`config.mk`:
```
export PLATFORM = asap7
export DESIGN_NAME = dm_arbiter_flat
export DESIGN_NICKNAME = d
export VERILOG_FILES = /design/src/rtl/dm_arbiter_pkg.sv /design/src/rtl/dm_arbiter_if.sv /design/src/rtl/dm_arbiter_rr_hold_pick.sv /design/src/rtl/dm_arbiter.sv /design/src/flat_wrapper.sv
export SDC_FILE = /design/constraint.sdc
export NUM_CORES = 1
export LEC_CHECK = 0
export ABC_AREA = 1
export BUFFER_PORTS_ARGS = -buffer_cell BUFx3_ASAP7_75t_R
export CORE_MARGIN = 1.5
export CORE_UTILIZATION = 43
export CORNER = TC
export DETAILED_ROUTE_END_ITERATION = 8
export PLACE_DENSITY = 0.8
export SYNTH_ARGS = -nofsm -noshare
export SYNTH_HDL_FRONTEND = slang
export SYNTH_SLANG_ARGS = --single-unit
```
`constraint.sdc`:
```
# times in ps, capacitances in fF
create_clock -name clk -period 310 [get_ports clk]
set_input_delay 15.5 -clock clk [delete_from_list [all_inputs] [get_ports clk]]
set_output_delay 15.5 -clock clk [all_outputs]
set_load 2 [all_outputs]
```
`src/rtl/dm_arbiter_pkg.sv`:
```
// ============================================================================
// Module   : dm_arbiter_pkg
// Purpose  : Shared port indices, hold-counter width and helpers for dm_arbiter.
// Revision : 1.0
// ============================================================================
`default_nettype none

package dm_arbiter_pkg;

    localparam logic PORT0  = 1'b0;
    localparam logic PORT1  = 1'b1;
    localparam int   HOLD_W = 4;

    function automatic logic other_port(input logic p);
        return ~p;
    endfunction

endpackage

`default_nettype wire

```
`src/rtl/dm_arbiter_if.sv`:
```
// ============================================================================
// Module   : dm_arbiter_if
// Purpose  : Two requester ports plus the shared memory port of dm_arbiter.
// Revision : 1.0
// ============================================================================
`default_nettype none

interface dm_arbiter_if #(
    parameter int AW = 32,
    parameter int DW = 32
);
    logic          r0_req,    r1_req;
    logic          r0_we,     r1_we;
    logic [AW-1:0] r0_addr,   r1_addr;
    logic [DW-1:0] r0_wdata,  r1_wdata;
    logic [31:0]   r0_pc4,    r1_pc4;
    logic          r0_gnt,    r1_gnt;
    logic          r0_rvalid, r1_rvalid;
    logic [DW-1:0] r0_rdata,  r1_rdata;
    logic [AW-1:0] m_addr;
    logic [DW-1:0] m_din;
    logic [31:0]   m_pc4;
    logic          m_we;
    logic [DW-1:0] m_dout;

    modport slave (
        input  r0_req, r1_req, r0_we, r1_we, r0_addr, r1_addr,
               r0_wdata, r1_wdata, r0_pc4, r1_pc4, m_dout,
        output r0_gnt, r1_gnt, r0_rvalid, r1_rvalid, r0_rdata, r1_rdata,
               m_addr, m_din, m_pc4, m_we
    );

    modport master (
        output r0_req, r1_req, r0_we, r1_we, r0_addr, r1_addr,
               r0_wdata, r1_wdata, r0_pc4, r1_pc4, m_dout,
        input  r0_gnt, r1_gnt, r0_rvalid, r1_rvalid, r0_rdata, r1_rdata,
               m_addr, m_din, m_pc4, m_we
    );
endinterface

`default_nettype wire

```
`src/rtl/dm_arbiter_rr_hold_pick.sv`:
```
// ============================================================================
// Module   : rr_hold_pick
// Purpose  : One-hot grant pick between two requesters with bounded hold.
// Revision : 1.0
// ============================================================================
`default_nettype none

module rr_hold_pick
    import dm_arbiter_pkg::*;
#(
    parameter int MAX_HOLD = 4
) (
    input  logic [1:0]        req,
    input  logic              last,
    input  logic [HOLD_W-1:0] hold_cnt,
    output logic [1:0]        gnt
);

    logic w_stay;
    logic w_pick;

    always_comb begin
        gnt    = 2'b00;
        w_stay = (hold_cnt != '0) && (hold_cnt < HOLD_W'(MAX_HOLD));
        w_pick = PORT0;
        case (req)
            2'b01: gnt = 2'b01;
            2'b10: gnt = 2'b10;
            2'b11: begin
                // Stay with the previous winner until its run reaches MAX_HOLD.
                w_pick = w_stay ? last : other_port(last);
                gnt    = (w_pick == PORT1) ? 2'b10 : 2'b01;
            end
            default: gnt = 2'b00;
        endcase
    end

endmodule

`default_nettype wire

```
`src/rtl/dm_arbiter.sv`:
```
// ============================================================================
// Module   : dm_arbiter
// Purpose  : Zero-latency two-port arbiter onto a single combinational memory.
// Revision : 1.0
// ============================================================================
`default_nettype none

module dm_arbiter
    import dm_arbiter_pkg::*;
#(
    parameter int AW       = 32,
    parameter int DW       = 32,
    parameter int MAX_HOLD = 4
) (
    input  logic        clk,
    input  logic        reset,
    dm_arbiter_if.slave bus
);

    logic [1:0]        w_pick_gnt;
    logic [1:0]        w_gnt;
    logic              w_any;
    logic              w_port;
    logic              w_rd0;
    logic              w_rd1;
    logic [AW-1:0]     w_addr;
    logic [DW-1:0]     w_din;
    logic [31:0]       w_pc4;
    logic              w_we;

    logic              r_last;
    logic [HOLD_W-1:0] r_hold_cnt;
    logic              r_rvalid0;
    logic              r_rvalid1;
    logic [DW-1:0]     r_rdata0;
    logic [DW-1:0]     r_rdata1;

    rr_hold_pick #(
        .MAX_HOLD (MAX_HOLD)
    ) u_pick (
        .req      ({bus.r1_req, bus.r0_req}),
        .last     (r_last),
        .hold_cnt (r_hold_cnt),
        .gnt      (w_pick_gnt)
    );

    // Reset masks the grant so nothing reaches memory while it is asserted.
    assign w_gnt  = reset ? 2'b00 : w_pick_gnt;
    assign w_any  = |w_gnt;
    assign w_port = w_gnt[1] ? PORT1 : PORT0;
    assign w_rd0  = w_gnt[0] & ~bus.r0_we;
    assign w_rd1  = w_gnt[1] & ~bus.r1_we;

    always_comb begin
        w_addr = '0;
        w_din  = '0;
        w_pc4  = '0;
        w_we   = 1'b0;
        if (w_gnt[0]) begin
            w_addr = bus.r0_addr;
            w_din  = bus.r0_wdata;
            w_pc4  = bus.r0_pc4;
            w_we   = bus.r0_we;
        end else if (w_gnt[1]) begin
            w_addr = bus.r1_addr;
            w_din  = bus.r1_wdata;
            w_pc4  = bus.r1_pc4;
            w_we   = bus.r1_we;
        end
    end

    always_ff @(posedge clk or posedge reset) begin
        if (reset) begin
            r_last     <= PORT1;
            r_hold_cnt <= '0;
            r_rvalid0  <= 1'b0;
            r_rvalid1  <= 1'b0;
            r_rdata0   <= '0;
            r_rdata1   <= '0;
        end else begin
            r_rvalid0 <= w_rd0;
            r_rvalid1 <= w_rd1;
            if (w_rd0) r_rdata0 <= bus.m_dout;
            if (w_rd1) r_rdata1 <= bus.m_dout;
            if (w_any) begin
                r_last <= w_port;
                if (w_port == r_last)
                    r_hold_cnt <= (r_hold_cnt >= HOLD_W'(MAX_HOLD)) ?
                                  HOLD_W'(MAX_HOLD) : r_hold_cnt + HOLD_W'(1);
                else
                    r_hold_cnt <= HOLD_W'(1);
            end else begin
                r_hold_cnt <= '0;
            end
        end
    end

    assign bus.r0_gnt    = w_gnt[0];
    assign bus.r1_gnt    = w_gnt[1];
    assign bus.r0_rvalid = r_rvalid0;
    assign bus.r1_rvalid = r_rvalid1;
    assign bus.r0_rdata  = r_rdata0;
    assign bus.r1_rdata  = r_rdata1;
    assign bus.m_addr    = w_addr;
    assign bus.m_din     = w_din;
    assign bus.m_pc4     = w_pc4;
    assign bus.m_we      = w_we;

endmodule

`default_nettype wire

```
`src/flat_wrapper.sv`:
```
// flat-port wrapper written by rule: the top's interface ports become plain ports
module dm_arbiter_flat import dm_arbiter_pkg::*;
#(
    parameter int AW       = 32,
    parameter int DW       = 32,
    parameter int MAX_HOLD = 4
)
  (clk, reset, bus_r0_req, bus_r1_req, bus_r0_we, bus_r1_we, bus_r0_addr, bus_r1_addr, bus_r0_wdata, bus_r1_wdata, bus_r0_pc4, bus_r1_pc4, bus_m_dout, bus_r0_gnt, bus_r1_gnt, bus_r0_rvalid, bus_r1_rvalid, bus_r0_rdata, bus_r1_rdata, bus_m_addr, bus_m_din, bus_m_pc4, bus_m_we);
  dm_arbiter_if #(.AW(AW), .DW(DW)) bus_i ();
  input  logic clk;
  input  logic reset;
  input wire logic [$bits(bus_i.r0_req)-1:0] bus_r0_req;
  input wire logic [$bits(bus_i.r1_req)-1:0] bus_r1_req;
  input wire logic [$bits(bus_i.r0_we)-1:0] bus_r0_we;
  input wire logic [$bits(bus_i.r1_we)-1:0] bus_r1_we;
  input wire logic [$bits(bus_i.r0_addr)-1:0] bus_r0_addr;
  input wire logic [$bits(bus_i.r1_addr)-1:0] bus_r1_addr;
  input wire logic [$bits(bus_i.r0_wdata)-1:0] bus_r0_wdata;
  input wire logic [$bits(bus_i.r1_wdata)-1:0] bus_r1_wdata;
  input wire logic [$bits(bus_i.r0_pc4)-1:0] bus_r0_pc4;
  input wire logic [$bits(bus_i.r1_pc4)-1:0] bus_r1_pc4;
  input wire logic [$bits(bus_i.m_dout)-1:0] bus_m_dout;
  output wire logic [$bits(bus_i.r0_gnt)-1:0] bus_r0_gnt;
  output wire logic [$bits(bus_i.r1_gnt)-1:0] bus_r1_gnt;
  output wire logic [$bits(bus_i.r0_rvalid)-1:0] bus_r0_rvalid;
  output wire logic [$bits(bus_i.r1_rvalid)-1:0] bus_r1_rvalid;
  output wire logic [$bits(bus_i.r0_rdata)-1:0] bus_r0_rdata;
  output wire logic [$bits(bus_i.r1_rdata)-1:0] bus_r1_rdata;
  output wire logic [$bits(bus_i.m_addr)-1:0] bus_m_addr;
  output wire logic [$bits(bus_i.m_din)-1:0] bus_m_din;
  output wire logic [$bits(bus_i.m_pc4)-1:0] bus_m_pc4;
  output wire logic [$bits(bus_i.m_we)-1:0] bus_m_we;
  assign bus_i.r0_req = bus_r0_req;
  assign bus_i.r1_req = bus_r1_req;
  assign bus_i.r0_we = bus_r0_we;
  assign bus_i.r1_we = bus_r1_we;
  assign bus_i.r0_addr = bus_r0_addr;
  assign bus_i.r1_addr = bus_r1_addr;
  assign bus_i.r0_wdata = bus_r0_wdata;
  assign bus_i.r1_wdata = bus_r1_wdata;
  assign bus_i.r0_pc4 = bus_r0_pc4;
  assign bus_i.r1_pc4 = bus_r1_pc4;
  assign bus_i.m_dout = bus_m_dout;
  assign bus_r0_gnt = bus_i.r0_gnt;
  assign bus_r1_gnt = bus_i.r1_gnt;
  assign bus_r0_rvalid = bus_i.r0_rvalid;
  assign bus_r1_rvalid = bus_i.r1_rvalid;
  assign bus_r0_rdata = bus_i.r0_rdata;
  assign bus_r1_rdata = bus_i.r1_rdata;
  assign bus_m_addr = bus_i.m_addr;
  assign bus_m_din = bus_i.m_din;
  assign bus_m_pc4 = bus_i.m_pc4;
  assign bus_m_we = bus_i.m_we;
  dm_arbiter #(.AW(AW), .DW(DW), .MAX_HOLD(MAX_HOLD)) u_core (.clk(clk), .reset(reset), .bus(bus_i));
endmodule
```
# == Word-level counts from Yosys, hierarchy flattened ==
# Index checks and enable logic that the tools add are counted.
# totals
register_bits,71
in_bits,230
out_inout_bits,165
elab_cells,37
# classes
n_addsub,1
order_cmp,2
eq_ne,4
muxes,16
bitwise,5
reduce_logical,3
# op_table
operator,n
$mux W32,6
$mux W4,3
$pmux W2 S3,1
$add A4 B1 Y4 const B,1
$eq A2 B2 Y1 const B,2
$ge A4 B3 Y1 const B,1
$lt A4 B3 Y1 const B,1
$mux W1,4
$mux W2,2
$reduce_bool A4 Y1,1
$not A1 Y1,3
$and A1 B1 Y1,2
$eq A2 B1 Y1 const B,1
$reduce_or A2 Y1,1
$eq A1 B1 Y1,1
$logic_and A1 B1 Y1,1

# == Longest topological paths before layout ==
# Gate-level depths: netlist of run 1.
# logic_depth
depth_word,10
depth_mapped,9
mapped_depth_nobuf,7

# == Hierarchy ==
# Synthesis of run 1 repeated with hierarchy kept, for this count alone.
# unflattened
hier_cells,612
hier_area_um2,76.880
# modules_own_cells
mod,instances,cells_each,area_each_um2,seq_area_each_um2
dm_arbiter,1,599,75.539,26.536
rr_hold_pick,1,13,1.341,0.000

# == Worst setup path after synthesis of run 1 ==
# Ideal clock, no wire load.
# synth_path
kind,register to output
startpoint,register u_core.r_hold_cnt[0]
endpoint,output bus_m_pc4[13]
arrival_ps,267.7
required_time_ps,294.5
slack_ps,26.8
path_stages_with_launch,8
n_path_buf,2
path_cell_list,DFFASRHQNx1 -> NAND2x1 -> NAND3x1 -> NAND2x1 -> AOI21x1 -> BUFx2 -> BUFx3 -> AO22x2
# synth_via
elab_chain_len,8
word_cells_on_any_way,9
cone_classes,order compare (1); mux (6); reduce/logical (2)
# synth_lines
element,line_no,rtl
start: declaration,dm_arbiter.sv:32,logic [HOLD_W-1:0] r_hold_cnt;
start signal: assignment,dm_arbiter.sv:88,r_hold_cnt <= (r_hold_cnt >= HOLD_W'(MAX_HOLD)) ?
$lt A4 B3 Y1 / $reduce_bool A4 Y1 (equally long branches),dm_arbiter_rr_hold_pick.sv:24,w_stay = (hold_cnt != '0) && (hold_cnt < HOLD_W'(MAX_HOLD));
$logic_and A1 B1 Y1 *,dm_arbiter_rr_hold_pick.sv:24,
$mux W1 *,dm_arbiter_rr_hold_pick.sv:31,w_pick = w_stay ? last : other_port(last);
$mux W2 *,dm_arbiter_rr_hold_pick.sv:32,gnt = (w_pick == PORT1) ? 2'b10 : 2'b01;
$pmux W2 S3 *,dm_arbiter_rr_hold_pick.sv:26,case (req)
$mux W2 *,dm_arbiter.sv:48,assign w_gnt = reset ? 2'b00 : w_pick_gnt;
$mux W32,dm_arbiter.sv:64,end else if (w_gnt[1]) begin
$mux W32 *,dm_arbiter.sv:59,if (w_gnt[0]) begin
end: declaration,flat_wrapper.sv:31,output wire logic [$bits(bus_i.m_pc4)-1:0] bus_m_pc4;
# Mark *: on every way between the ends. The rest lies on a longest branch, timed or not.

# == Worst setup path after layout of run 1 ==
# layout_path
startpoint,register u_core.r_hold_cnt[0]
endpoint,output bus_m_addr[4]
# layout_via
elab_chain_len,8
word_cells_on_any_way,9
cone_classes,order compare (1); mux (6); reduce/logical (2)
# layout_lines
element,line_no,rtl
$lt A4 B3 Y1 / $reduce_bool A4 Y1 (equally long branches),dm_arbiter_rr_hold_pick.sv:24,
$logic_and A1 B1 Y1 *,dm_arbiter_rr_hold_pick.sv:24,
$mux W1 *,dm_arbiter_rr_hold_pick.sv:31,
$mux W2 *,dm_arbiter_rr_hold_pick.sv:32,
$pmux W2 S3 *,dm_arbiter_rr_hold_pick.sv:26,
$mux W2 *,dm_arbiter.sv:48,
$mux W32,dm_arbiter.sv:64,
$mux W32 *,dm_arbiter.sv:59,
end: declaration,flat_wrapper.sv:29,output wire logic [$bits(bus_i.m_addr)-1:0] bus_m_addr;
# Marked as above.

==> metrics.md, run 1 <==
| Metric | Value |
|---|---|
| Status | finished with violations |
| Failing checks | setup timing |
| Final WL | 3.35 mm |
| Critical Path RT | 295 ps |
| Sequential cell area | 26.5 um2 |
| CTS max path bufs | 2 |
| Reg2reg path depth | 8 |
| CTS root buf | BUFx4 |
| Area grow syn2layout | 75.4% |
| FILL cells | 700 |
| Critical Path Fanout Max | 21 |
| Die Span X | 15.4 um |
| CTS Buf Count | 9 |
| Total Power | 1.06 mW |
| I/O Buffers | 394 |
| Routed M3 length | 1.30 mm |
| TritonCTS clock tree | done |
| Post-route ant nets | 0 |
| Distinct cell type count after synthesis | 24 |
| Die height | 15.4 um |
| Worst-path clk slew | 23 ps |
| Total Routing Usage GR | 0.163 |
| Slew Viols, Final | 0 |
| Slew HR | 0.511 |
| Sequential share of the synthesized area | 0.403 |
| Vias post-DR | 7563 |
| N_diodes | 0 |
| Part of the cycle the worst path needs | 1.10 |
| First-pass GRT wire length | 4.53 mm |
| Peak VDD IR | 0.00304 V |
| Power per Cell Area | 9200 nW/um2 |
| Syn Area/Cell | 0.139 um2 |
| Synth warnings | 1 |
| Setup ws final | -32.2 ps |
| Gpl congestion | 0.711 |
| Sinks on Clock Net | 70 |
| Global-route M3 utilization | 0.269 |
| Routed wl M4 | 692 um |
| Grt total ovfl | 0 |
| Maximum operating frequency | 2920 MHz |
| Worst Skew | 4.06 ps |
| Largest net degree at the start of global routing | 44 |
| Crit path launch type | register |
| Ratio of cells with drive above 1 in the final layout | 0.547 |
| Total Nets Final | 1243 |
| Area occupied by multi-input gates | 31.4 um2 |
| Number of global-route vias before repair | 7101 |
| Post-Synthesis Cells | 475 |
| Synthesis-stage register bit count | 70 |
| Unrepaired setup endpoints after global routing | true |
| Min-delay src | bus_m_dout[24] |
| Leakage | 99.4 nW |
| Clock insertion delay at the later pin of the skew report | 62 ps |
| Max Cap Viol | 0 |
| Least-Margin Pin Slew | 157 ps |
| Hold Vio Cnt, Final | 0 |
| Cell count of the worst hold path | 5 |
| Reg2reg start | u_core.r_hold_cnt[0] |
| Global routing usage on M4 | 0.141 |
| Post-Route Setup TNS | -2739 ps |
| # rows | 45 |
| Critical path class | reg -> out |
| CP Capture Type | primary output |
| Wl on M2 | 861 um |
| Io pins | 395 |
| Fin util | 0.772 |
| GR M2 Demand/Resource | 0.279 |
| Core region area | 150 um2 |
| Top Usage Layer GRT | M2 |
| Cell Area, Synth | 65.8 um2 |
| Post-DP HPWL | 2.71 mm |
| Routed len/inst | 3.03 um |
| Initial DRC Count | 171 |
| Full die area | 236 um2 |
| Critical path data arrival time | 327 ps |
| DR pass1 iterations | 4 |
| H-tree depth | 3 |
| Initial Util | 0.440 |
| Area of placed instances | 104 um2 |
| DRC Markers | 0 |
| Min-Delay Path Class | in -> reg |
| Vias per Instance | 6.83 |
| Worst Setup SP | u_core.r_hold_cnt[0] |
| Design area | 115 um2 |
| Min Tclk post-route | 342 ps |
| # setup viols final | 99 |
cell type report:
type	instances	share of cell area
tie	70	0.0265
tap	90	0.0227
inverter	108	0.0414
multi-input combinational	255	0.272
timing repair buffer	499	0.393
sequential	70	0.230
clock inverter	2	0.00152
clock buffer	13	0.0128
metal layers:
layer	part of all wire	vias to the layer above
M1	-	2624
M2	0.26	3860
M3	0.39	807
M4	0.21	272
M5	0.15	0
M6	0	0
M7	0	-
report_power, final:
part / leakage, nW / internal, mW / switching [mW]
registers: 11.7 / 0.297 / 0.0183
clock network: 2.03 / 0.0885 / 0.0946
logic: 85.7 / 0.276 / 0.287
total: 99.4 / 0.662 / 0.400
synthesized netlist by cell type (all sizes together):
master,n,share of area
OR3,1,0.0013
NOR3,1,0.0024
NAND3,1,0.0024
AND2,2,0.0027
DFFASRHQN,70,0.40
OAI21,132,0.23
INV,108,0.072
OA21,1,0.0016
NAND2,6,0.0089
AOI211,1,0.0027
NOR2,5,0.0075
OA211,1,0.0018
AOI21,5,0.0089
TIEHI,1,0.00066
BUF,41,0.049
AO22,97,0.20
AO21,2,0.0027
through the flow:
stage / worst slack (ps) / cells / hold WS (ps)
after floorplan: 26.6 / 544 / 24.6
after global placement: 20.5 / 1003 / 41.1
after detailed placement: 12.2 / 1003 / 41.4
after CTS: -26.6 / 1098 / 1.42
after global routing: -43.7 / 1107 / 3.97
final: -32.2 / 1107 / 5.26
critical path, cell delays in order, from the launching register on:
cell	delay, ps
DFFASRHQNx1	73
NAND2x1	35
NAND3x1	15
NAND2x1	18
AOI21x1	16
BUFx6f	25
BUFx6f	27
AO22x1	30
BUFx3	22
sequential cells by signal, indices dropped and copies added, names as in the netlist:
signal	flops
u_core.bus.r1_rdata	32
u_core.r_last	1
u_core.r_hold_cnt	3
u_core.bus.r0_rvalid	1
u_core.bus.r1_rvalid	1
u_core.bus.r0_rdata	32
placed cells by master, fill, tap and decap left out, drive strengths merged:
| master | instances |
|---|---|
| AOI211 | 1 |
| OA21 | 1 |
| INV | 110 |
| TIEHI | 70 |
| AND2 | 2 |
| NAND3 | 1 |
| AOI21 | 5 |
| OAI21 | 132 |
| NOR2 | 5 |
| DFFASRHQN | 70 |
| NOR3 | 1 |
| OR3 | 1 |
| BUF | 512 |
| OA211 | 1 |
| NAND2 | 6 |
| AO21 | 2 |
| AO22 | 97 |
path summary, 6_finish.rpt:
check	endpoint	slack (ps)
min in group asynchronous	u_core.bus.r0_rdata[29]	9
setup / recovery	bus_m_addr[4]	-32
setup reg to reg	u_core.bus.r0_rdata[29]	11
hold reg to reg	u_core.bus.r1_rdata[13]	66
max in group asynchronous	u_core.bus.r0_rdata[12]	196
hold / removal	u_core.bus.r0_rdata[24]	5
what timing repair did:
item / 4_1_cts / 5_1_grt
pin swaps: 3 / 5
gates resized for setup: 37 / 27
hold buffers: 68 / 1
cloned: 4 / 4
endpoints found under the hold margin: 100 / 1
setup endpoints to repair: 99 / 99
setup buffers: 8 / 4
kinds of logic after synthesis:
kind of cell           after synthesis  synth area share
other                                1          0.000665
AO/OA/AOI/OAI                      239             0.449
flip-flops                          70             0.403
AND/OR/NAND/NOR                     16            0.0253
buffers and inverters              149             0.121
Note: power is estimated with default switching activity, not from simulation.
==> run 2: changes to the inputs <==
--- a/config.mk
+++ b/config.mk
@@ -7,7 +7,6 @@
 export LEC_CHECK = 0
 export ABC_AREA = 1
 export BUFFER_PORTS_ARGS = -buffer_cell BUFx3_ASAP7_75t_R
-export CORE_MARGIN = 1.5
 export CORE_UTILIZATION = 43
 export CORNER = TC
 export DETAILED_ROUTE_END_ITERATION = 8
==> constraint.sdc (replaced) <==
# times in ps, capacitances in fF
create_clock -name clk -period 310 [get_ports clk]
set_input_delay 15.5 -clock clk [delete_from_list [all_inputs] [get_ports clk]]
set_output_delay 15.5 -clock clk [all_outputs]
set_load 10 [all_outputs]
==> run 2 against run 1 <==
Critical endpoint is now bus_m_addr[14]. Combinational power is 55% higher. Clock power is essentially flat. Via count is 0.30% lower. The flow still finishes with violations (setup timing). Core utilization increased by 2.7 points. Highest routed layer unchanged. Setup slack got worse by 19 ps. Worst hold slack got worse by 0.26 ps.
==> metrics.md, run 2 (synthesis gave the netlist of run 1 again) <==
| Metric | Value |
|---|---|
| CP Capture Type | primary output (unchanged) |
| # rows | 45 (unchanged) |
| Area of placed instances | 105 um2 (was 104 um2) |
| Post-DP HPWL | 2.39 mm (was 2.71 mm) |
| Slew HR | 0.635 (was 0.511) |
| Cell count of the worst hold path | 3 (was 5) |
| Least-Margin Pin Slew | 117 ps (was 157 ps) |
| Total Nets Final | 1243 (unchanged) |
| Part of the cycle the worst path needs | 1.17 (was 1.10) |
| Area occupied by multi-input gates | 31.6 um2 (was 31.4 um2) |
| Crit-path cells | NAND2x1 > BUFx3 > AOI21x1 > NOR2x1 > AOI21x1 > BUFx6f > AO22x1 > BUFx4f (was NAND2x1 > NAND3x1 > NAND2x1 > AOI21x1 > BUFx6f > BUFx6f > AO22x1 > BUFx3) |
| Critical path data arrival time | 346 ps (was 327 ps) |
| Setup ws final | -51.2 ps (was -32.2 ps) |
| I/O Buffers | 394 (unchanged) |
| Gpl congestion | 0.707 (was 0.711) |
| Endpoint, Worst Hold | u_core.bus.r0_rdata[13] (was u_core.bus.r0_rdata[24]) |
| Largest net degree at the start of global routing | 56 (was 44) |
| Max Cap Viol | 0 (unchanged) |
| Most frequent cells in the layout | BUFx3 (323), OAI21x1 (132), INVx1 (105) (was BUFx3 (390), OAI21x1 (132), INVx1 (105)) |
| Ratio of cells with drive above 1 in the final layout | 0.562 (was 0.547) |
| Critical Path RT | 295 ps (about the same) |
| Routed len/inst | 2.80 um (was 3.03 um) |
| Int Power | 0.690 mW (was 0.662 mW) |
| Crit path launch type | register (unchanged) |
| DR pass1 iterations | 5 (was 4) |
| CTS max path bufs | 2 (unchanged) |
| Full die area | 207 um2 (was 236 um2) |
| Core region area | 150 um2 (unchanged) |
| Maximum operating frequency | 2770 MHz (was 2920 MHz) |
| Worst Skew | 3.69 ps (was 4.06 ps) |
| Switching share of total power | 0.497 (was 0.377) |
| Design area | 119 um2 (was 115 um2) |
| Peak VDD IR | 0.00330 V (was 0.00304 V) |
| Slowest stage cell, crit path | DFFASRHQNx1 (unchanged) |
| Min Tclk post-route | 361 ps (was 342 ps) |
| Clock insertion delay at the later pin of the skew report | 62 ps (about the same) |
| CP peak stage delay | 70 ps (was 73 ps) |
| Worst-path clk slew | 22 ps (was 23 ps) |
| Setup slack, reg-to-reg | 7 ps (was 11 ps) |
| Combinational share of power | 0.638 (was 0.531) |
| Reg2reg start | u_core.r_last (was u_core.r_hold_cnt[0]) |
| Unrepaired setup endpoints after global routing | true (unchanged) |
| WHS | 5.01 ps (was 5.26 ps) |
| Critical Path Fanout Max | 42 (was 21) |
| First-pass GRT wire length | 4.32 mm (was 4.53 mm) |
| Sinks on Clock Net | 70 (unchanged) |
| Psw | 0.682 mW (was 0.400 mW) |
| Initial DRC Count | 165 (was 171) |
| Number of global-route vias before repair | 7056 (was 7101) |
| Initial Util | 0.440 (unchanged) |
| Vias per Instance | 6.81 (was 6.83) |
| Min-delay src | bus_r0_we (was bus_m_dout[24]) |
| Total Routing Usage GR | 0.173 (was 0.163) |
| DRC Markers | 0 (unchanged) |
| CTS root buf | BUFx4 (unchanged) |
| R2R Path End | u_core.bus.r0_rdata[24] (was u_core.bus.r0_rdata[29]) |
| N_diodes | 0 (unchanged) |
| H-tree depth | 3 (unchanged) |
| Die Span X | 14.4 um (was 15.4 um) |
| Sequential share of power | 0.230 (was 0.297) |
| Leakage | 108 nW (was 99.4 nW) |
| FILL cells | 635 (was 700) |
| # setup viols final | 98 (was 99) |
| Fin util | 0.798 (was 0.772) |
| Io pins | 395 (unchanged) |
| Commonest non-fill, non-tap cell in the layout | BUFx3 (unchanged) |
| Sequential cell area | 26.5 um2 (unchanged) |
| Post-route ant nets | 0 (unchanged) |
| Power per Cell Area | 11500 nW/um2 (was 9200 nW/um2) |
| Failing checks | setup timing (unchanged) |
| Critical path's most frequent cell | AOI21x1 |
| TritonCTS clock tree | done (unchanged) |
| Slew Viols, Final | 0 (unchanged) |
| Clock share of power | 0.132 (was 0.172) |
| Final WL | 3.10 mm (was 3.35 mm) |
| Grt total ovfl | 0 (unchanged) |
| Hold Vio Cnt, Final | 0 (unchanged) |
| Min-Delay Path Class | in -> reg (unchanged) |
| Die height | 14.4 um (was 15.4 um) |
| Vias post-DR | 7540 (was 7563) |
| Critical path class | reg -> out (unchanged) |
| CTS Buf Count | 9 (unchanged) |
| Area grow syn2layout | 81.4% (was 75.4%) |
| Status | finished with violations (unchanged) |
| Reg2reg path depth | 9 (was 8) |
-- run 2: cell types whose count changed in the layout (fill, tap and decap cells not counted), sizes merged --
cell	change
INV	-2
BUF	+3
-- run 2: timing repair --
action	4_1_cts	5_1_grt
pin swaps	2	26
setup endpoints to repair	99	106
setup buffers	8	5
gates resized for setup	130	73
hold buffers	69	0
endpoints found under the hold margin	92	0
cloned	3	5
-- run 2: worst max path at each step --
stage | start | to | slack (ps) | cells past startpoint
after floorplan | u_core.r_hold_cnt[0] | bus_m_pc4[23] | -5 | 6
after global placement | u_core.r_hold_cnt[1] | bus_m_addr[31] | 20 | 7
after detailed placement | u_core.r_hold_cnt[1] | bus_m_addr[1] | 12 | 7
after CTS | u_core.r_hold_cnt[1] | bus_m_addr[1] | -43 | 8
after global routing | u_core.r_hold_cnt[0] | bus_m_addr[14] | -60 | 8
final | u_core.r_hold_cnt[0] | bus_m_addr[14] | -51 | 8
-- run 2: layout make-up --
cell class | count | area share
clock buffer | 16 | 0.0139
inverter | 108 | 0.0403
multi-input combinational | 255 | 0.265
sequential | 70 | 0.222
tap | 90 | 0.0220
tie | 70 | 0.0256
timing repair buffer | 499 | 0.411
-- run 2: power by group through the flow --
stage                     Clock, mW  Sequential, mW  Combinational, mW
after floorplan                   0           0.320              0.567
after global placement            0           0.321              0.795
after detailed placement          0           0.322              0.801
after CTS                     0.180           0.315              0.847
after global routing          0.188           0.317              0.897
final                         0.181           0.315              0.876
-- run 2: routing by layer --
layer,up-vias,global-route usage,wire length [um],part of all wire
M1,2625,-,-,-
M2,3871,0.319,841,0.27
M3,819,0.286,1250,0.40
M4,225,0.146,652,0.21
M5,0,0.121,350,0.11
M6,0,0,0,0
M7,-,0,0,0
-- run 2: stage by stage --
| step | std cells | setup slack (ps) | setup TNS [ps] | power (mW) |
|---|---|---|---|---|
| finish | 1108 | -51.2 | -4194 | 1.37 |
| global route | 1108 | -60.5 | -5243 | 1.40 |
| CTS | 1098 | -43.1 | -3591 | 1.34 |
| detailed placement | 1002 | 11.6 | 0 | 1.12 |
| global placement | 1002 | 20.3 | 0 | 1.12 |
| floorplan | 544 | -4.70 | -37.6 | 0.888 |
-- run 2: worst max-delay path, delay by kind of cell (launching register included) --
family | cells | cell delay, ps
flip-flops | 1 | 70
AND/OR/NAND/NOR | 2 | 42
buffers and inverters | 3 | 88
AO/OA/AOI/OAI | 3 | 73
